<file path="src/rtl/vga_pkg.sv">
// Shared frame-buffer geometry, coordinate/address types and the rectangle writer's state encoding.
package vga_pkg;

    localparam int H_ACTIVE = 640;
    localparam int V_ACTIVE = 480;
    localparam int PIX_W    = 4;
    localparam int ADDR_W   = 19;

    typedef logic [9:0]        coord_t;
    typedef logic [ADDR_W-1:0] addr_t;

    typedef enum logic {
        IDLE,
        FILL
    } wr_state_t;

    // y * 640 as (y * 512) + (y * 128) so no multiplier is inferred
    function automatic addr_t row_base_of(input coord_t y);
        addr_t yw;
        yw = addr_t'(y);
        return (yw << 9) + (yw << 7);
    endfunction

endpackage

</file>
<file path="src/rtl/fb_addr_gen.sv">
// Column / row-base counters for a rectangle fill; tracks the pixel currently on the write port.
module fb_addr_gen
    import vga_pkg::*;
(
    input  logic   clk,
    input  logic   load,
    input  coord_t x0,
    input  coord_t y0,
    input  coord_t x1,
    input  coord_t y1,
    input  logic   advance,
    output addr_t  addr,
    output logic   last
);

    coord_t x_cur;
    coord_t x_lo;
    coord_t x_hi;
    coord_t y_cur;
    coord_t y_hi;
    addr_t  row_base;
    logic   row_end;

    // Pure datapath: every field is reloaded on each accepted command, so no reset
    always_ff @(posedge clk) begin
        if (load) begin
            x_cur    <= x0;
            x_lo     <= x0;
            x_hi     <= x1;
            y_cur    <= y0;
            y_hi     <= y1;
            row_base <= row_base_of(y0);
        end else if (advance) begin
            if (row_end) begin
                x_cur    <= x_lo;
                y_cur    <= y_cur + 10'd1;
                row_base <= row_base + addr_t'(H_ACTIVE);
            end else begin
                x_cur <= x_cur + 10'd1;
            end
        end
    end

    assign row_end = (x_cur == x_hi);
    assign last    = row_end && (y_cur == y_hi);

    // Address of the pixel that follows the current one in raster order
    assign addr = row_end ? (row_base + addr_t'(H_ACTIVE) + addr_t'(x_lo))
                          : (row_base + addr_t'(x_cur) + addr_t'(1));

endmodule

</file>
<file path="src/rtl/fb_rect_writer.sv">
// Rectangle-fill engine: validates a command, then streams one frame-buffer write per clock in raster order.
module fb_rect_writer
    import vga_pkg::*;
(
    input  logic              clk_100m,
    input  logic              reset,
    input  logic              cmd_valid,
    output logic              cmd_ready,
    input  logic [9:0]        cmd_x0,
    input  logic [9:0]        cmd_y0,
    input  logic [9:0]        cmd_x1,
    input  logic [9:0]        cmd_y1,
    input  logic [PIX_W-1:0]  cmd_color,
    output logic              busy,
    output logic              done,
    output logic              err,
    output logic [ADDR_W-1:0] bram_addr,
    output logic              bram_en,
    output logic              bram_we,
    output logic [PIX_W-1:0]  bram_din
);

    wr_state_t state;
    logic      accept;
    logic      cmd_bad;
    logic      gen_load;
    logic      gen_advance;
    addr_t     gen_addr;
    logic      gen_last;

    assign accept  = cmd_valid && cmd_ready && (state == IDLE);
    assign cmd_bad = (cmd_x0 > cmd_x1) || (cmd_y0 > cmd_y1) ||
                     (cmd_x1 >= 10'(H_ACTIVE)) || (cmd_y1 >= 10'(V_ACTIVE));

    assign gen_load    = accept && !cmd_bad;
    assign gen_advance = (state == FILL) && !gen_last;

    fb_addr_gen u_addr_gen (
        .clk     (clk_100m),
        .load    (gen_load),
        .x0      (cmd_x0),
        .y0      (cmd_y0),
        .x1      (cmd_x1),
        .y1      (cmd_y1),
        .advance (gen_advance),
        .addr    (gen_addr),
        .last    (gen_last)
    );

    always_ff @(posedge clk_100m) begin
        if (reset) begin
            state     <= IDLE;
            cmd_ready <= 1'b1;
            busy      <= 1'b0;
            done      <= 1'b0;
            err       <= 1'b0;
            bram_en   <= 1'b0;
            bram_we   <= 1'b0;
            bram_addr <= '0;
            bram_din  <= '0;
        end else begin
            done <= 1'b0;
            err  <= 1'b0;
            case (state)
                IDLE: begin
                    if (accept) begin
                        if (cmd_bad) begin
                            err <= 1'b1;
                        end else begin
                            state     <= FILL;
                            cmd_ready <= 1'b0;
                            busy      <= 1'b1;
                            bram_en   <= 1'b1;
                            bram_we   <= 1'b1;
                            bram_addr <= row_base_of(cmd_y0) + addr_t'(cmd_x0);
                            bram_din  <= cmd_color;
                        end
                    end
                end
                FILL: begin
                    // The write on the port this cycle is the rectangle's last pixel
                    if (gen_last) begin
                        state     <= IDLE;
                        cmd_ready <= 1'b1;
                        busy      <= 1'b0;
                        done      <= 1'b1;
                        bram_en   <= 1'b0;
                        bram_we   <= 1'b0;
                    end else begin
                        bram_addr <= gen_addr;
                    end
                end
                default: begin
                    state <= IDLE;
                end
            endcase
        end
    end

endmodule

</file>
<file path="config.mk">
export PLATFORM = asap7
export DESIGN_NAME = fb_rect_writer
export DESIGN_NICKNAME = d
export VERILOG_FILES = /design/src/rtl/vga_pkg.sv /design/src/rtl/fb_addr_gen.sv /design/src/rtl/fb_rect_writer.sv
export SDC_FILE = /design/constraint.sdc
export NUM_CORES = 1
export LEC_CHECK = 0
export BUFFER_PORTS_ARGS = -buffer_cell BUFx2_ASAP7_75t_R
export CAP_MARGIN = 20
export CORE_UTILIZATION = 33
export CORNER = BC
export CTS_CLUSTER_SIZE = 10
export DETAILED_ROUTE_END_ITERATION = 7
export PLACE_DENSITY = 0.52
export SETUP_SLACK_MARGIN = 15.0
export SYNTH_ARGS = -nofsm -noshare
export SYNTH_HDL_FRONTEND = slang
export SYNTH_HIERARCHICAL = 1
export SYNTH_MINIMUM_KEEP_SIZE = 0
export SYNTH_SLANG_ARGS = --single-unit
</file>
<file path="constraint.sdc">
# times in ps, capacitances in fF
create_clock -name clk_100m -period 330 [get_ports clk_100m]
set_clock_uncertainty 5 [all_clocks]
set_input_delay 16.5 -clock clk_100m [delete_from_list [all_inputs] [get_ports clk_100m]]
set_output_delay 16.5 -clock clk_100m [all_outputs]
set_load 10 [all_outputs]
</file>
==> results.sh <==
export IMPL_status="complete, no violations"
export IMPL_syn_area_per_cell_um2=0.1212
export IMPL_clock_latency_ps=53
export IMPL_grt_max_degree=34
export IMPL_path_class="reg -> reg"
export IMPL_grt_pass1_wl_mm=3.836
export IMPL_detail_route_antenna_nets=0
export IMPL_required_ps=376
export IMPL_crit_chain="OR5x1, OR3x2, AO221x1, AO21x1, NAND2x1, OA21x2, XNOR2x2, AND2x2, AO21x1, OR2x2, OA211x2"
export IMPL_fin_nets=1059
export IMPL_slowest_delay_ps=46
export IMPL_synth_seq_cells=90
export IMPL_critPathMaxFanout=8
export IMPL_syn_cell_area_um2=102.0
export IMPL_routed_via_density=6.926
export IMPL_wl_per_cell_um=2.178
export IMPL_yosysSeqAreaShare_pct=25.72
export IMPL_die_height_um=19.58
export IMPL_diodes=0
export IMPL_cpMaxStageDelayCell="DFFHQNx2"
export IMPL_p_leak_nw=81.96
export IMPL_cts_clk_slew_worst_paths_ps=23
export IMPL_dr_wl_m3_mm=1.262
export IMPL_track_usage_pct=7.804
export IMPL_async_reset_ff_share_pct=0
export IMPL_syn_inst=842
export IMPL_path_delay_family="simple AND/OR/NAND/NOR gates"
export IMPL_postLayoutCellArea_um2=120.1
export IMPL_num_fill_cells=1596
export IMPL_route_m4_wl_um=102
export IMPL_grt_pass1_vias=7242
export IMPL_num_vias=7875
export IMPL_yosysMostFrequentCell="INVx1"
export IMPL_initial_utilization_pct=33.65
export IMPL_cts_tree="done"
export IMPL_worstSetupStartpointType="flop"
export IMPL_r2r_start="u_addr_gen/x_cur[0]"
export IMPL_multiInputGateArea_um2=67.11
export IMPL_fmaxAchievable_mhz=3271
export IMPL_ys_top_cells_by_area="DFFHQNx1, XNOR2x2, AO21x1, OA211x2, OA21x2"
export IMPL_p_per_area_nw_per_um2=18520
export IMPL_dr_max_layer_used="M5"
export IMPL_fin_hold_ws_ps=2.017
export IMPL_clk_path_buf_depth=2
export IMPL_end_kind="flop"
export IMPL_post_route_drc_count=0
export IMPL_r2r_setup_slack_ps=24
export IMPL_rsz0062_at_grt="false"
export IMPL_yosysWarnings=33
export IMPL_root_buffer="BUFx4"
export IMPL_die_x_um=19.58
export IMPL_place_congestion=0.5506
export IMPL_worstHoldPathType="in -> reg"
export IMPL_place_area_um2=111.6
export IMPL_wl_m2_mm=1.067
export IMPL_crit_start="u_addr_gen/x_cur[0]"
export IMPL_synthFlopType="DFFHQNx1"
export IMPL_fin_util_pct=39.60
export IMPL_synthTopCellsByCount="INVx1, AO21x1, DFFHQNx1, XNOR2x2, BUFx2"
export IMPL_dieArea_um2=383.5
export IMPL_fin_crit_sh_pct=92.63
export IMPL_slew_violations=0
export IMPL_fin_setup_tns_ps=0
export IMPL_cp_buffers_inverters=0
export IMPL_final_setup_viol_count=0
export IMPL_drive_gt1_share_pct=50.64
export IMPL_yosysTopAreaCell="DFFHQNx1"
export IMPL_syn_num_nets=897
export IMPL_overflow=0
export IMPL_htree_levels=3
export IMPL_yosysUniqueCellTypes=46
export IMPL_rows=64
export IMPL_hold_start="cmd_x0[7]"
export IMPL_wl_mm=2.476
export IMPL_ir_drop_uv=3759
export IMPL_seq_area_um2=26.26
export IMPL_dpl_hpwl_mm=1.866
export IMPL_cts_sinks=90
export IMPL_dr_pass1_iters=4
export IMPL_hold_viol_final=0
export IMPL_synthToLayoutAreaGrowth_pct=17.67
export IMPL_synth_top_area_share_pct=25.72
export IMPL_numCtsBuffers=9
export IMPL_crit_arrival_ps=351
export IMPL_slew_headroom_pct=64.53
export IMPL_drt_iter0_drc=135
export IMPL_p_total_mw=2.223
export IMPL_min_period_ps=305.7
export IMPL_path_common_cell="AO21x1"
export IMPL_io_pins=76
export IMPL_port_buffers=75
export IMPL_maxCapViolCount=0
export IMPL_core_area_um2=303.3
export IMPL_worst_slew_pin_slew_ps=113.5
-- logic make-up (layout without fill, tap and decap cells) --
logic type | Yosys count | in the layout | synth area share [%]
AO/OA/AOI/OAI | 257 | 257 | 27.96
XOR/XNOR | 89 | 89 | 14.10
buffers and inverters | 156 | 323 | 8.816
adder cells (fa/ha/maj) | 18 | 18 | 2.886
AND/OR/NAND/NOR | 232 | 232 | 20.52
flip-flops | 90 | 90 | 25.72
-- through the flow --
step / std cells / worst slack, ps
finish: 1137 / 24.33
global route: 1137 / 16.03
CTS: 1133 / 20.86
detailed placement: 1037 / 9.866
global placement: 1037 / 10.28
floorplan: 842 / 11.43
-- worst paths after layout --
path,end,cells past startpoint
setup / recovery,bram_addr[13],11
hold / removal,u_addr_gen/x_lo[7],4
setup reg to reg,bram_addr[13],11
hold reg to reg,u_addr_gen/x_lo[7],1
-- worst register-to-register path, stage delays in order (launching register included) --
cell and delay [ps]:
DFFHQNx2 46, OR5x1 37, OR3x2 34, AO221x1 29, AO21x1 24, NAND2x1 18, OA21x2 20, XNOR2x2 24
AND2x2 13, AO21x1 15, OR2x2 15, OA211x2 25
-- metal layers --
metal,up-vias,track usage (%)
M1,3173,-
M2,4394,18.06
M3,261,16.77
M4,47,1.521
M5,0,1.197
M6,0,0
M7,-,0
-- sequential cells by signal (all words and copies together), names as in the netlist --
signal and count:
u_addr_gen/x_hi 10, err 1, state 1, u_addr_gen/y_cur 10, bram_we 1, cmd_ready 1
done 1, u_addr_gen/row_base 12, bram_addr 19, bram_din 4, u_addr_gen/y_hi 10, u_addr_gen/x_cur 10
u_addr_gen/x_lo 10
-- what timing repair did --
action,4_1_cts,5_1_grt
resized for setup,1,1
hold endpoints to repair,48,0
setup buffers,0,4
setup endpoints to repair,1,6
hold buffers,80,0
pin swaps,0,2
-- cells in the final DEF, fill, tap and decap left out, types with 11 or more instances in the layout --
| cell | n |
|---|---|
| BUFx3 | 48 |
| OR2x2 | 37 |
| AND2x2 | 41 |
| OR3x1 | 28 |
| OA21x2 | 44 |
| OR4x1 | 13 |
| AO21x1 | 96 |
| DFFHQNx1 | 89 |
| XNOR2x2 | 61 |
| XOR2x2 | 20 |
| OA211x2 | 42 |
| OAI21x1 | 15 |
| AND3x1 | 20 |
| INVx1 | 94 |
| BUFx2 | 155 |
| NOR2x1 | 39 |
| AND4x1 | 11 |
| NAND2x1 | 32 |
| AOI21x1 | 11 |
-- report_power, final --
part           internal, mW  total (mW)  switching (mW)
clock                0.0915       0.280           0.188
sequential            0.629       0.751           0.123
combinational         0.702        1.19           0.490
-- final cells by class --
| class | count | area share (%) |
|---|---|---|
| tap | 128 | 3.108 |
| sequential | 90 | 21.87 |
| multi-input combinational | 596 | 55.89 |
| inverter | 97 | 3.570 |
| clock buffer | 9 | 0.7649 |
| timing repair buffer | 210 | 13.73 |
| clock inverter | 7 | 1.068 |
Note: power is estimated with default switching activity, not from simulation.
